<file path="config.mk">
export PLATFORM = ihp-sg13g2
export DESIGN_NAME = io_unloader
export DESIGN_NICKNAME = d
export VERILOG_FILES = /design/src/rtl/io_pkg.sv /design/src/rtl/io_unloader.sv
export SDC_FILE = /design/constraint.sdc
export NUM_CORES = 1
export LEC_CHECK = 0
export BUFFER_PORTS_ARGS = -buffer_cell sg13g2_buf_2
export CORE_MARGIN = 20
export CORE_UTILIZATION = 44
export CTS_CLUSTER_DIAMETER = 80
export CTS_CLUSTER_SIZE = 5
export DETAILED_ROUTE_END_ITERATION = 10
export GPL_ROUTABILITY_DRIVEN = 0
export PLACE_DENSITY = 0.69
export SYNTH_ARGS = -nofsm -noshare
export SYNTH_HDL_FRONTEND = slang
export SYNTH_SLANG_ARGS = --single-unit
</file>
<file path="constraint.sdc">
create_clock -name clock -period 4.4 [get_ports clock]
set_input_delay 0 -clock clock [delete_from_list [all_inputs] [get_ports clock]]
set_output_delay 0 -clock clock [all_outputs]
set_load 0.005 [all_outputs]
</file>
<file path="src/rtl/io_pkg.sv">
// Shared definitions for the I/O unloader: state encoding, memory map and
// the word-count clamp applied when an unload starts.
package io_pkg;

   localparam int unsigned DIN_ADDR    = 'h3E00;
   localparam int unsigned DOUT_ADDR   = 'h3F00;
   localparam int unsigned MAX_IO_SIZE = 256;
   localparam int unsigned HALT_PC     = 'h14;

   typedef enum logic [2:0] {
      IDLE,
      READ,
      TAIL,
      OUT,
      DONE
   } state_t;

   // Negative counts unload nothing; oversized counts saturate at the region size.
   function automatic logic [31:0] clamp_limit(input logic signed [31:0] n,
                                               input logic        [31:0] max_words);
      logic [31:0] n_u;
      logic [31:0] res;
      n_u = n;
      if (n[31]) begin
         res = '0;
      end else if (n_u > max_words) begin
         res = max_words;
      end else begin
         res = n_u;
      end
      return res;
   endfunction

endpackage

</file>
<file path="src/rtl/io_unloader.sv">
// Unloads the output region of data memory after the processor halts:
// reads it byte by byte, assembles little-endian words and hands them to
// a ready/valid consumer, then reports done until halt drops.
module io_unloader
   import io_pkg::*;
#(
   parameter int unsigned WIDTH       = 32,
   parameter int unsigned DATA_WIDTH  = 8,
   parameter int unsigned DOUT_ADDR   = io_pkg::DOUT_ADDR,
   parameter int unsigned MAX_IO_SIZE = io_pkg::MAX_IO_SIZE
) (
   input  logic                   clock,
   input  logic                   reset,
   input  logic                   halt,
   input  logic signed [31:0]     numWords,
   output logic                   rdEn,
   output logic [31:0]            rdAddr,
   input  logic [DATA_WIDTH-1:0]  rdData,
   output logic                   outValid,
   output logic [WIDTH-1:0]       outData,
   input  logic                   outReady,
   output logic                   outLast,
   output logic                   busy,
   output logic                   done
);

   localparam int unsigned BYTES     = WIDTH / DATA_WIDTH;
   localparam int unsigned BW        = (BYTES > 1) ? $clog2(BYTES) : 1;
   localparam int unsigned MAX_WORDS = MAX_IO_SIZE / BYTES;
   localparam logic [BW-1:0] LAST_B  = BW'(BYTES - 1);

   state_t           state_q, state_d;
   logic [31:0]      w_q, w_d;
   logic [BW-1:0]    b_q, b_d;
   logic [31:0]      limit_q, limit_d;
   logic [WIDTH-1:0] data_q, data_d;

   logic             cap_en;
   logic [BW-1:0]    cap_lane;

   // Memory returns a byte one cycle after its read, so each READ cycle with
   // b>0 stores the byte requested by the previous cycle; TAIL stores the last.
   always_comb begin
      cap_en   = 1'b0;
      cap_lane = '0;
      if (state_q == READ && b_q != '0) begin
         cap_en   = 1'b1;
         cap_lane = b_q - BW'(1);
      end else if (state_q == TAIL) begin
         cap_en   = 1'b1;
         cap_lane = LAST_B;
      end
   end

   // Next-state logic for the unload sequencer and its counters.
   always_comb begin
      state_d = state_q;
      w_d     = w_q;
      b_d     = b_q;
      limit_d = limit_q;
      data_d  = data_q;

      if (cap_en) begin
         data_d[32'(cap_lane) * DATA_WIDTH +: DATA_WIDTH] = rdData;
      end

      case (state_q)
         IDLE: begin
            if (halt) begin
               limit_d = clamp_limit(numWords, 32'(MAX_WORDS));
               w_d     = '0;
               b_d     = '0;
               state_d = (limit_d == '0) ? DONE : READ;
            end
         end
         READ: begin
            b_d = b_q + BW'(1);
            if (b_q == LAST_B) begin
               state_d = TAIL;
            end
         end
         TAIL: begin
            state_d = OUT;
         end
         OUT: begin
            if (outReady) begin
               if (w_q + 32'd1 < limit_q) begin
                  w_d     = w_q + 32'd1;
                  b_d     = '0;
                  state_d = READ;
               end else begin
                  state_d = DONE;
               end
            end
         end
         DONE: begin
            if (!halt) begin
               state_d = IDLE;
            end
         end
         default: begin
            state_d = IDLE;
         end
      endcase
   end

   // State and datapath registers; reset aborts any transfer in progress.
   always_ff @(posedge clock or posedge reset) begin
      if (reset) begin
         state_q <= IDLE;
         w_q     <= '0;
         b_q     <= '0;
         limit_q <= '0;
         data_q  <= '0;
      end else begin
         state_q <= state_d;
         w_q     <= w_d;
         b_q     <= b_d;
         limit_q <= limit_d;
         data_q  <= data_d;
      end
   end

   // Outputs decode directly from registered state so reset clears them at once.
   always_comb begin
      rdEn     = (state_q == READ);
      rdAddr   = '0;
      if (state_q == READ) begin
         rdAddr = 32'(DOUT_ADDR) + (w_q * 32'(BYTES)) + 32'(b_q);
      end
      outValid = (state_q == OUT);
      outData  = data_q;
      outLast  = (state_q == OUT) && (w_q == limit_q - 32'd1);
      busy     = (state_q == READ) || (state_q == TAIL) || (state_q == OUT);
      done     = (state_q == DONE);
   end

endmodule
</file>
-- Yosys cells after proc, flatten, opt, wreduce, memory -nomap -nowiden
Index checks and enable logic that the tools add are counted.
- add/subtract/negate cells: 7
- reduce and logical (&&, ||, !) cells: 13
- order comparisons: 2
- mux-type cells: 25
- equality and inequality tests: 11
- shifts and indexed selects: 2
- operator list (cell ; count):
    two-way mux 32 bit ; 6
    one-hot mux 32 bit (2 select lines) ; 1
    two-way mux 31 bit ; 2
    negator 5 -> 34 bit ; 1
    variable shift 8 x 34 -> 32 bit, first input constant ; 1
    variable part select 8 x 34 -> 32 bit ; 1
    adder 14 x 32 -> 32 bit, first input constant ; 1
    adder 32 x 1 -> 32 bit, second input constant ; 1
    adder 32 x 2 -> 32 bit ; 1
    bitwise mux 32 bit ; 1
    equality test 32 bit ; 1
    greater-than comparator 32 x 7 -> 1 bit, second input constant ; 1
    zero test 32 bit ; 1
    less-than comparator 32 bit ; 1
    subtractor 32 x 1 -> 32 bit, second input constant ; 1
    two-way mux 3 bit ; 6
    one-hot mux 3 bit (5 select lines) ; 1
    AND reduction 4 bit ; 3
    two-way mux 2 bit ; 5
    equality test 3 x 2 -> 1 bit, second input constant ; 2
    inequality test 2 x 1 -> 1 bit, second input constant ; 3
    one-hot mux 2 bit (3 select lines) ; 1
    inequality test 2 bit, second input constant ; 2
    nonzero test 2 bit ; 2
    11 further kinds ; 14
- output and inout bits: 69
- bits in registers: 101
- input port bits: 44
- logic and storage cells: 65

-- Depth between registers and ports, before layout
Gate-level depths: netlist of run 1.
- depth in word-level cells: 9
- depth in mapped cells: 12
- gate-level depth less buffers: 8

-- Least setup slack after synthesis of run 1
Ideal clock, no wire load.
- path kind: reg2reg
- start: register w_q[23]
- end: register w_q[19]
- path slack: 2.603 ns
- path buffers: 4
- required time: 4.283 ns
- stages on the path, launching flop included: 13
- data arrival time: 1.680 ns
- clock period less this slack: 1.797 ns
- setup time: 0.117 ns
- path through: dfrbpq_1 > buf_4 > nand4_1 > buf_1 > nor4_1 > mux2_1 > or2_1 > a221oi_1 > and4_1 > buf_8 > nor2_2 > buf_8 > and2_1
- word-level cells in the longest chain between the ends: 4
- ends and longest elaborated chain (item ; line ; RTL):
    start, declared ; io_unloader.sv:33 ; logic [31:0] w_q, w_d;
    start signal, assigned ; io_unloader.sv:117 ; w_q <= w_d;
    adder 32 x 1 -> 32 bit ; io_unloader.sv:87 ; if (w_q + 32'd1 < limit_q) begin
    less-than comparator 32 bit ; io_unloader.sv:87 ;
    inequality test 2 x 1 -> 1 bit (no line) ; n/a ;
    AND reduction 4 bit (no line) ; n/a ;
Every way passes these cells.
A chain may end at the register's enable or synchronous reset.

-- Worst setup path after layout of run 1
- start: register w_q[1]
- end: register w_q[10]
- word-level cells in the longest chain between the ends: 4
- elaborated cells on any way between the ends: 7
- classes of those cells: add/sub (1); order compare (1); eq/ne (1); mux (3); reduce/logical (1)
- ends and longest elaborated chain (item ; line):
    adder 32 x 1 -> 32 bit (*) ; io_unloader.sv:87, io_unloader.sv:88
    less-than comparator 32 bit or two-way mux 32 bit (tied branches) ; io_unloader.sv:87
    inequality test 2 x 1 -> 1 bit (no line) or two-way mux 32 bit (tied branches) ; n/a
    AND reduction 4 bit (no line) or one-hot mux 32 bit (2 select lines) (tied branches) ; n/a
Mark *: on every way between the ends. The rest lies on a longest branch, timed or not. The select of a mux whose other input is x is not followed.

==> flow_summary.json, run 1 <==
{
  "grt_first_pass_wirelength_um": 30160,
  "worstSetupPathType": "flip-flop to flip-flop",
  "finalClockSkew_ns": 0.005550,
  "vdd_ir_drop_max_uv": 2591,
  "vias_per_cell": 6.223,
  "slew-limit-headroom_pct": 83.42,
  "arrival_ns": 2.59,
  "tritoncts": "built",
  "pin_count": 113,
  "clockBufferDepth": 2,
  "portBuffers": 112,
  "power_share_of_the_clock_group_pct": 29.7,
  "layout-drive-gt1-share_pct": 19.83,
  "worst_r2r_path_depth": 11,
  "switching_share_pct": 24.01,
  "design.core.area_mm2": 0.01927,
  "synth.area.mux_share_pct": 4.541,
  "synth-seq-area-share_pct": 41.97,
  "post-route-drc-count": 0,
  "result_of_the_run": "complete, but fails checks",
  "grt_use_total_pct": 7.918,
  "final_antenna_net_count": 0,
  "timing.critical_path.slowest_cell_delay_ns": 0.34,
  "rsz0062_at_grt": "false",
  "drt_pre_antenna_iters": 4,
  "dpl.hpwl_um": 15370,
  "maxCapViolations": 0,
  "area.growth.synth_to_final_pct": 18.55,
  "holdBufCountCts": 20,
  "finalWorstPathRequiredPeriod_ns": 2.414,
  "drv_fanout": 1,
  "critical_path_cell_by_cell": "nand3_1 > buf_1 > nor4_2 > nand4_1 > or2_1 > a221oi_1 > and4_1 > nor2_2 > buf_1 > buf_1 > and2_1",
  "cts_resized": 0,
  "crit_fanout": 8,
  "average_cell_area_after_synthesis_um2": 15.32,
  "tapcell.inserted": 0,
  "power_frac_comb_pct": 22.8,
  "post_synth_instance_area_mm2": 0.008871,
  "final_cell_area_mm2": 0.01052,
  "ys_warn_count": 1,
  "required_ns": 4.58,
  "critical_path_depth": 11,
  "final_hold_viol_count": 0,
  "clock_sinks": 76,
  "synth_compound_area_share_pct": 10.33,
  "drt-wirelength-per-cell_um": 27.57,
  "die_h_um": 182.0,
  "finish.net_count": 758,
  "crit_buf_inv": 3,
  "report.power.total_w": 0.002628,
  "synth.top_cell.area_share_pct": 41.97,
  "diodes": 0,
  "slew_violations": 0,
  "postSynthCellCount": 579,
  "critPathTopFamily": "simple AND/OR/NAND/NOR gates",
  "globalRouteOverflowTotal": 0,
  "floorplan.initialDensity_pct": 46.04,
  "ctsHtreeMaxLevel": 4,
  "max_freq_mhz": 414.3,
  "clk_pin_slew_ns": 0.03,
  "detailroute.wirelength.metal3_um": 8478,
  "grt_start_max_net_pins": 17,
  "die_w_um": 182.0,
  "worstSetupEndpointType": "flip-flop",
  "finalSetupTns_ns": 0,
  "root_buffer": "sg13g2_buf_8",
  "basic_gate_share_of_the_synthesized_area_counting_and_or_nand_and_nor_cells_pct": 28.06,
  "seqPwrFrac_pct": 47.5,
  "class_of_the_tightest_hold_or_removal_check": "input port to flip-flop",
  "postRouteWirelength_um": 19740,
  "max_slew.worst_pin.slew_ns": 0.4157,
  "post_cts.repair.setup_buffers": 0,
  "synth-main-ff-cell": "sg13g2_dfrbpq_1",
  "synth_commonest_cells": "76 x sg13g2_dfrbpq_1, 55 x sg13g2_nand2_1, 45 x sg13g2_nor2_1, 44 x sg13g2_o21ai_1",
  "crit_slowest_cell": "sg13g2_nor4_2",
  "holdPathStages": 6,
  "critical-path-top-cell-by-count": "sg13g2_buf_1",
  "first_global_vias": 4414,
  "pwr_density_cell_mw_per_mm2": 249.9,
  "worst_skew_late_latency_ns": 0.29,
  "std_cell_rows": 36,
  "die_area_mm2": 0.03312,
  "post-synth-top-area-cell": "sg13g2_dfrbpq_1",
  "violations_in_the_final_reports": "max-fanout violations",
  "synth.ff_latch_count": 76,
  "internal_power_w": 0.001996,
  "synth_comb_area_leader": "simple AND/OR/NAND/NOR gates",
  "postPlaceCellArea_mm2": 0.009419,
  "dr_total_vias": 4456,
  "post_synth_xor_area_fraction_pct": 4.582,
  "cts_buffers": 17,
  "synth.top_cells.by_area": "sg13g2_dfrbpq_1 42%, sg13g2_nand2_1 4.5%, sg13g2_o21ai_1 4.5%",
  "finalCritPeriodShare_pct": 54.86,
  "static_power_due_to_leakage_nw": 616.7,
  "metal2Wirelength_um": 10560,
  "count_of_routing_violations_after_the_opening_detailed_route_iteration": 229,
  "synth_cell_type_count": 35,
  "finalSetupViolCount": 0,
  "switching_power_w": 0.0006309,
  "setup.worst_path.start_class": "flip-flop",
  "mappedNetlistNets": 623,
  "initial_antenna_violation_count": 0,
  "top_count_cell_post_synth": "sg13g2_dfrbpq_1",
  "dr_wl_metal4_um": 702
}
through the flow:
step	cells	hold slack, ns	util [%]	worst slack (ns)
floorplan	579	0.09883	-	2.603
global placement	675	0.1845	48.88	2.144
detailed placement	675	0.1851	48.88	2.042
CTS	716	0.04307	54.58	2.023
global route	716	0.09294	54.58	1.833
finish	716	0.07072	54.58	1.986
power groups by stage:
stage | sequential, W | clock, W | combinational, W
4_1_cts | 0.00125 | 0.000790 | 0.000610
2_1_floorplan | 0.00123 | 0 | 0.000340
3_3_place_gp | 0.00125 | 0 | 0.000580
3_5_place_dp | 0.00125 | 0 | 0.000599
6_report | 0.00125 | 0.000781 | 0.000598
5_1_grt | 0.00126 | 0.000816 | 0.000661
per-layer routing:
metal   share of wire (%)  global-route usage [%]  up-vias
Metal5                  0                       0        -
Metal4                3.6                 0.04055        0
Metal3                 43                   11.98      119
Metal2                 53                   20.68     2041
Metal1                  -                       -     2296
worst register-to-register path: stages (launching register included):
cell and delay (ns):
sg13g2_dfrbpq_1 0.28, sg13g2_nand3_1 0.27, sg13g2_buf_1 0.19, sg13g2_nor4_2 0.34, sg13g2_nand4_1 0.18, sg13g2_or2_1 0.13
sg13g2_a221oi_1 0.22, sg13g2_and4_1 0.22, sg13g2_nor2_2 0.09, sg13g2_buf_1 0.16, sg13g2_buf_1 0.14, sg13g2_and2_1 0.09
registers in the layout (all words and copies together) (netlist names):
| name | flops |
|---|---|
| limit_q | 7 |
| b_q | 2 |
| w_q | 32 |
| state_q | 3 |
| outData | 32 |
cells by family after synthesis:
logic type             after synthesis
multiplexers                        22
buffers and inverters               88
AO/OA/AOI/OAI                       93
AND/OR/NAND/NOR                    272
flip-flops                          76
XOR/XNOR                            28
cells in the final DEF, fill, tap and decap left out, drive strengths merged:
master	netlist	routed
mux2	22	22
dfrbpq	76	76
xor2	14	14
and2	32	32
nor2b	6	6
and4	5	5
o21ai	44	44
inv	32	36
nand2	55	55
and3	3	3
or3	4	4
a22oi	9	9
nor2	46	46
nand2b	13	13
or4	4	4
nand3	31	31
dlygate4sd3	0	20
a221oi	3	3
buf	56	169
a21oi	26	26
nor4	19	19
nand4	21	21
or2	11	11
xnor2	14	14
a21o	11	11
nor3	22	22
final cells by class:
| class | count | area (um^2) |
|---|---|---|
| inverters | 32 | 174.2 |
| flip-flops and latches | 76 | 3723 |
| multi-input cells | 415 | 4215 |
| clock inverters | 4 | 21.77 |
| repair buffers | 172 | 1633 |
| clock buffers | 17 | 749.3 |
| fillers | 1080 | 8753 |
final timing paths:
path | to | slack, ns | startpoint
setup / recovery | w_q[10] | 1.99 | w_q[1]
hold / removal | limit_q[0] | 0.07 | numWords[8]
setup reg to reg | w_q[10] | 1.99 | w_q[1]
hold reg to reg | outData[23] | 0.28 | outData[23]
max in group asynchronous | limit_q[0] | 3.02 | reset
min in group asynchronous | outData[27] | 0.37 | reset
(Power assumes the default switching activity.)
==> inputs of run 2 (changes only) <==
--- a/config.mk
+++ b/config.mk
@@ -5,6 +5,7 @@
 export SDC_FILE = /design/constraint.sdc
 export NUM_CORES = 1
 export LEC_CHECK = 0
+export ABC_AREA = 1
 export BUFFER_PORTS_ARGS = -buffer_cell sg13g2_buf_2
 export CORE_MARGIN = 20
 export CORE_UTILIZATION = 44
==> constraint.sdc (replaced) <==
create_clock -name clock -period 2.5 [get_ports clock]
set_input_delay 0 -clock clock [delete_from_list [all_inputs] [get_ports clock]]
set_output_delay 0 -clock clock [all_outputs]
set_load 0.005 [all_outputs]
==> flow_summary.json, run 2 <==
{
  "critical-path-top-cell-by-count": "sg13g2_nand2_1",
  "initial_antenna_violation_count": 0,
  "clock_sinks": 76,
  "finish.net_count": 871,
  "crit_slowest_cell": "sg13g2_dfrbpq_2",
  "grt_start_max_net_pins": 17,
  "synth_commonest_cells": "138 x sg13g2_nand2_1, 92 x sg13g2_inv_1, 76 x sg13g2_dfrbpq_1, 75 x sg13g2_nor2_1, 51 x sg13g2_nand3_1",
  "die_w_um": 179.4,
  "die_area_mm2": 0.03219,
  "postSynthCellCount": 655,
  "diodes": 0,
  "globalRouteOverflowTotal": 0,
  "final_cell_area_mm2": 0.01072,
  "die_h_um": 179.4,
  "ctsHtreeMaxLevel": 4,
  "worst_skew_late_latency_ns": 0.29,
  "top_count_cell_post_synth": "sg13g2_nand2_1",
  "tritoncts": "built",
  "crit_buf_inv": 4,
  "required_ns": 2.68,
  "vias_per_cell": 5.805,
  "synth.ff_latch_count": 76,
  "floorplan.initialDensity_pct": 45.14,
  "root_buffer": "sg13g2_buf_8",
  "tapcell.inserted": 0,
  "dr_wl_metal4_um": 729,
  "portBuffers": 112,
  "layout.cells.most_common": "sg13g2_nand2_1",
  "std_cell_rows": 36,
  "detailroute.wirelength.metal3_um": 8485,
  "finalSetupTns_ns": 0,
  "result_of_the_run": "complete, but fails checks",
  "max_freq_mhz": 433.4,
  "max_slew.worst_pin.slew_ns": 0.4272,
  "slew_violations": 0,
  "dr_total_vias": 4812,
  "post_synth_instance_area_mm2": 0.008551,
  "first_global_vias": 4780,
  "final_antenna_net_count": 0,
  "finalWorstPathRequiredPeriod_ns": 2.307,
  "dr.max_layer_used": "Metal5",
  "setup.worst_path.start_class": "flip-flop",
  "synth_cell_type_count": 31,
  "critPathTopFamily": "simple AND/OR/NAND/NOR gates",
  "dpl.hpwl_um": 15750,
  "grt_first_pass_wirelength_um": 30770,
  "fillCellCount": 1093,
  "mappedNetlistNets": 699,
  "finalSetupViolCount": 0,
  "static_power_due_to_leakage_nw": 572.1,
  "average_cell_area_after_synthesis_um2": 13.06,
  "critical_path_cell_by_cell": "nand3_1 > nor3_2 > nand4_1 > buf_2 > buf_1 > nor2_2 > nand3_1 > nand2_1 > nand2_1 > nor2_1 > nand2_1 > nor2_1 > nand2_1 > nor3_1 > nand4_1 > buf_2 > buf_2 > nand2b_1 > nand2_1",
  "drv_fanout": 1,
  "cts_buffers": 17,
  "count_of_routing_violations_after_the_opening_detailed_route_iteration": 235,
  "arrival_ns": 2.49,
  "maxCapViolations": 0,
  "drt-wirelength-per-cell_um": 24.11,
  "violations_in_the_final_reports": "max-fanout violations",
  "layout.cells.most_common_list": "137 x sg13g2_nand2_1, 118 x sg13g2_buf_2, 96 x sg13g2_inv_1",
  "area.growth.synth_to_final_pct": 25.31,
  "finalClockSkew_ns": 0.005940,
  "post-route-drc-count": 0,
  "pwr_density_cell_mw_per_mm2": 485.5,
  "final_hold_viol_count": 0,
  "crit_fanout": 8,
  "vdd_ir_drop_max_uv": 10210,
  "design.core.area_mm2": 0.01894,
  "drt_pre_antenna_iters": 4,
  "worstSetupEndpointType": "flip-flop",
  "utilization_pct": 56.57,
  "post-synth-top-area-cell": "sg13g2_dfrbpq_1",
  "postPlaceCellArea_mm2": 0.009605,
  "timing.critical_path.slowest_cell_delay_ns": 0.23,
  "worstSetupPathType": "flip-flop to flip-flop",
  "pin_count": 113,
  "ys_warn_count": 1,
  "synth.top_cell.area_share_pct": 43.54,
  "clk_pin_slew_ns": 0.03,
  "finalCritPeriodShare_pct": 92.29,
  "slew-limit-headroom_pct": 82.96,
  "class_of_the_tightest_hold_or_removal_check": "input port to flip-flop",
  "metal2Wirelength_um": 10760,
  "grt_use_total_pct": 8.418,
  "synth-seq-area-share_pct": 43.54,
  "layout-drive-gt1-share_pct": 20.51,
  "synth-main-ff-cell": "sg13g2_dfrbpq_1",
  "synth.top_cells.by_area": "sg13g2_dfrbpq_1 44%, sg13g2_nand2_1 12%, sg13g2_nor2_1 6.4%",
  "clockBufferDepth": 2,
  "postRouteWirelength_um": 19990
}
[run 2: cell types whose count changed after synthesis, sizes merged, moves of 5 or more]
cell,change
nand3,+20
inv,+62
nor3,+14
and2,-30
or2,-10
buf,-34
nor2,+50
nand2,+86
nor4,-8
xor2,-13
mux2,-22
a21oi,-5
nand4,-10
a21o,-10
[run 2: final timing paths]
kind	from	end	slack, ns	cells after the start
min in group asynchronous	reset	state_q[1]	0.38	3
worst max-delay path	w_q[1]	w_q[2]	0.19	19
worst max register to register	w_q[1]	w_q[2]	0.19	19
worst min register to register	outData[15]	outData[15]	0.28	2
max in group asynchronous	reset	w_q[24]	1.37	6
worst min-delay path	numWords[6]	limit_q[6]	0.03	5
[run 2: layout make-up]
class                           count  area (um^2)  share of cell area (%)
Clock buffer                       17        749.3                   6.993
Clock inverter                      4        21.77                  0.2032
Inverter                           94        515.3                   4.809
Multi-Input combinational cell    463         4073                   38.01
Sequential cell                    76         3727                   34.78
Timing Repair Buffer              175         1629                   15.20
[run 2: layer usage]
metal   GRT usage (%)  vias to the layer above
Metal5              0                        -
Metal2          21.71                     2178
Metal3          12.87                      121
Metal1              -                     2511
Metal4        0.08526                        2
[run 2: power breakdown]
group          switching, W  total, W  internal (W)
logic              0.000846   0.00144      0.000590
clock network      0.000410   0.00137      0.000961
registers          0.000196   0.00240       0.00220
total               0.00145   0.00520       0.00375
[run 2: timing repair]
action,CTS,global route
setup buffers,0,9
gates resized for setup,0,5
hold buffers,16,0
setup endpoints to repair,0,32
hold endpoints to repair,42,0
[run 2: tightest hold or removal path, cell delays in order]
cell and delay [ns]:
sg13g2_buf_2 0.06, sg13g2_inv_1 0.03, sg13g2_nand2_1 0.08, sg13g2_nand2b_1 0.07, sg13g2_a21oi_1 0.05
[run 2: per-stage QoR]
| step | worst slack [ns] | hold slack (ns) | power, W | instances |
|---|---|---|---|---|
| 6_report | 0.1927 | 0.03071 | 0.005203 | 829 |
| 3_5_place_dp | 0.05333 | 0.1810 | 0.003808 | 783 |
| 2_1_floorplan | 0.5200 | 0.1031 | 0.003256 | 655 |
| 5_1_grt | -0.004562 | 0.04070 | 0.005477 | 829 |
| 4_1_cts | 0.02389 | 0.01274 | 0.005218 | 820 |
| 3_3_place_gp | 0.1620 | 0.1798 | 0.003771 | 783 |
[run 2: cells by family (layout without fill, tap and decap cells)]
logic type / Yosys count / count (layout) / share of synthesized area (%)
and+or+nand+nor: 368 / 368 / 36.14
xor gates and xnor gates: 18 / 18 / 3.055
AOI/OAI and AO/OA: 77 / 77 / 8.400
DFF: 76 / 76 / 43.54
buffers and inverters: 116 / 290 / 8.869
==> inputs of run 3 (changes only) <==
--- a/config.mk
+++ b/config.mk
@@ -14,6 +14,7 @@
 export DETAILED_ROUTE_END_ITERATION = 10
 export GPL_ROUTABILITY_DRIVEN = 0
 export PLACE_DENSITY = 0.69
+export SETUP_SLACK_MARGIN = 0.4
 export SYNTH_ARGS = -nofsm -noshare
 export SYNTH_HDL_FRONTEND = slang
 export SYNTH_SLANG_ARGS = --single-unit
==> flow_summary.json, run 3 (synthesis gave the netlist of run 2 again) <==
{
  "dr_wl_metal4_um": 949,
  "drt-wirelength-per-cell_um": 24.53,
  "diodes": 0,
  "switching_share_pct": 28.12,
  "detailroute.wirelength.metal3_um": 8675,
  "design.core.area_mm2": 0.01894,
  "power_share_of_the_clock_group_pct": 25.4,
  "cts_buffers": 17,
  "ctsHtreeMaxLevel": 4,
  "dr_total_vias": 4981,
  "final_hold_viol_count": 0,
  "vias_per_cell": 5.853,
  "dpl.hpwl_um": 15750,
  "finish.net_count": 893,
  "metal2Wirelength_um": 11240,
  "finalWorstPathRequiredPeriod_ns": 2.160,
  "drv_fanout": 1,
  "first_global_vias": 4931,
  "max_freq_mhz": 462.9,
  "grt_start_max_net_pins": 17,
  "floorplan.initialDensity_pct": 45.14,
  "layout.cells.most_common_list": "133 x sg13g2_nand2_1, 117 x sg13g2_buf_2, 95 x sg13g2_inv_1",
  "pin_count": 113,
  "class_of_the_tightest_hold_or_removal_check": "input port to flip-flop",
  "postRouteWirelength_um": 20870,
  "power_frac_comb_pct": 30.2,
  "worstSetupEndpointType": "flip-flop",
  "arrival_ns": 2.33,
  "root_buffer": "sg13g2_buf_8",
  "crit_fanout": 8,
  "worstSetupPathType": "flip-flop to flip-flop",
  "vdd_ir_drop_max_uv": 9038,
  "area.growth.synth_to_final_pct": 30.70,
  "postPlaceCellArea_mm2": 0.009605,
  "internal_power_w": 0.003871,
  "post_placement_worst_setup_slack_ns": 0.05333,
  "slew_violations": 0,
  "finalClockSkew_ns": 0.004120,
  "switching_power_w": 0.001515,
  "tritoncts": "built",
  "initial_antenna_violation_count": 0,
  "static_power_due_to_leakage_nw": 557.1,
  "setup_ws_ns": 0.3396,
  "drt_pre_antenna_iters": 4,
  "finalSetupTns_ns": 0,
  "finalSetupViolCount": 0,
  "die_w_um": 179.4,
  "violations_in_the_final_reports": "max-fanout violations",
  "grt_use_total_pct": 8.769,
  "slew-limit-headroom_pct": 82.96,
  "finalCritPeriodShare_pct": 86.42,
  "final_antenna_net_count": 0,
  "layout.cells.most_common": "sg13g2_nand2_1",
  "std_cell_rows": 36,
  "portBuffers": 112,
  "globalRouteOverflowTotal": 0,
  "final_cell_area_mm2": 0.01118,
  "required_ns": 2.67,
  "report.power.total_w": 0.005387,
  "rsz0062_at_grt": "true",
  "timing.critical_path.slowest_cell_delay_ns": 0.20,
  "clk_pin_slew_ns": 0.03,
  "worst_skew_late_latency_ns": 0.29,
  "die_area_mm2": 0.03219,
  "seqPwrFrac_pct": 44.4,
  "max_slew.worst_pin.slew_ns": 0.4271,
  "grt_first_pass_wirelength_um": 31980,
  "layout-drive-gt1-share_pct": 23.74,
  "tapcell.inserted": 0,
  "maxCapViolations": 0,
  "result_of_the_run": "complete, but fails checks",
  "critical-path-top-cell-by-count": "sg13g2_buf_1",
  "setup.worst_path.start_class": "flip-flop",
  "pwr_density_cell_mw_per_mm2": 482.0,
  "count_of_routing_violations_after_the_opening_detailed_route_iteration": 268,
  "die_h_um": 179.4,
  "critical_path_cell_by_cell": "nand2_1 > nor2_2 > nand4_1 > buf_1 > nor3_2 > buf_1 > buf_2 > buf_2 > buf_1 > buf_1 > buf_1 > buf_1 > nand3_1 > a21oi_1 > nor2_2 > nand2_2 > nor3_2 > nand4_1 > buf_2 > buf_8 > nand3_1 > nand2_1",
  "ff_to_ff_setup_slack_ns": 0.34,
  "clockBufferDepth": 2,
  "clock_sinks": 76,
  "post-route-drc-count": 0,
  "crit_slowest_cell": "sg13g2_dfrbpq_1"
}
==> run 3: changes by cell type in the layout (fill, tap and decap cells not counted), sizes merged <==
| cell | before | now |
|---|---|---|
| buf | 176 | 198 |
==> run 3: layer usage <==
metal	share of wire (%)	global-route usage (%)	vias to the layer above
Metal2	54	22.88	2260
Metal5	0.0096	0	-
Metal3	42	13.07	156
Metal1	-	-	2563
Metal4	4.5	0.2700	2
==> run 3: final timing paths <==
check | startpoint | to | cells after the start
worst max-delay path | w_q[8] | w_q[0] | 22
worst min-delay path | numWords[6] | limit_q[6] | 5
worst max register to register | w_q[8] | w_q[0] | 22
worst min register to register | outData[15] | outData[15] | 2
max in group asynchronous | reset | w_q[24] | 6
min in group asynchronous | reset | state_q[1] | 3
==> run 3: area by class of cell <==
cell class                 instances  area, um^2
multi-input combinational        463        4157
timing repair buffer             197        1999
sequential                        76        3732
inverter                          94       517.1
clock inverter                     4       21.77
fill                            1050        7766
clock buffer                      17       749.3
==> run 3: timing repair <==
action                                 4_1_cts  5_1_grt
pin swaps                                   10       10
setup buffers                               26        5
resized for setup                           28       25
endpoints found under the hold margin       42        0
hold buffers                                16        0
setup endpoints to repair                   36       45
==> run 3: stage by stage <==
| step | std cells | hold slack, ns | utilization [%] |
|---|---|---|---|
| detailed placement | 783 | 0.1810 | 50.71 |
| finish | 851 | 0.03207 | 59.00 |
| floorplan | 655 | 0.1031 | - |
| global route | 851 | 0.04063 | 59.00 |
| CTS | 846 | 0.01274 | 57.77 |
| global placement | 783 | 0.1798 | 50.71 |
==> run 3: worst max-delay path, delay by kind of cell (launching register included) <==
kind | cells | cell delay [ns]
AOI/OAI and AO/OA | 1 | 0.11
DFF | 1 | 0.20
and+or+nand+nor | 11 | 0.88
buffers and inverters | 10 | 0.86
==> run 3: power by group through the flow <==
stage	clock [W]	combinational, W	sequential, W
global placement	0	0.00137	0.00240
global route	0.00143	0.00180	0.00243
detailed placement	0	0.00141	0.00240
floorplan	0	0.000906	0.00235
finish	0.00137	0.00163	0.00239
CTS	0.00139	0.00149	0.00239
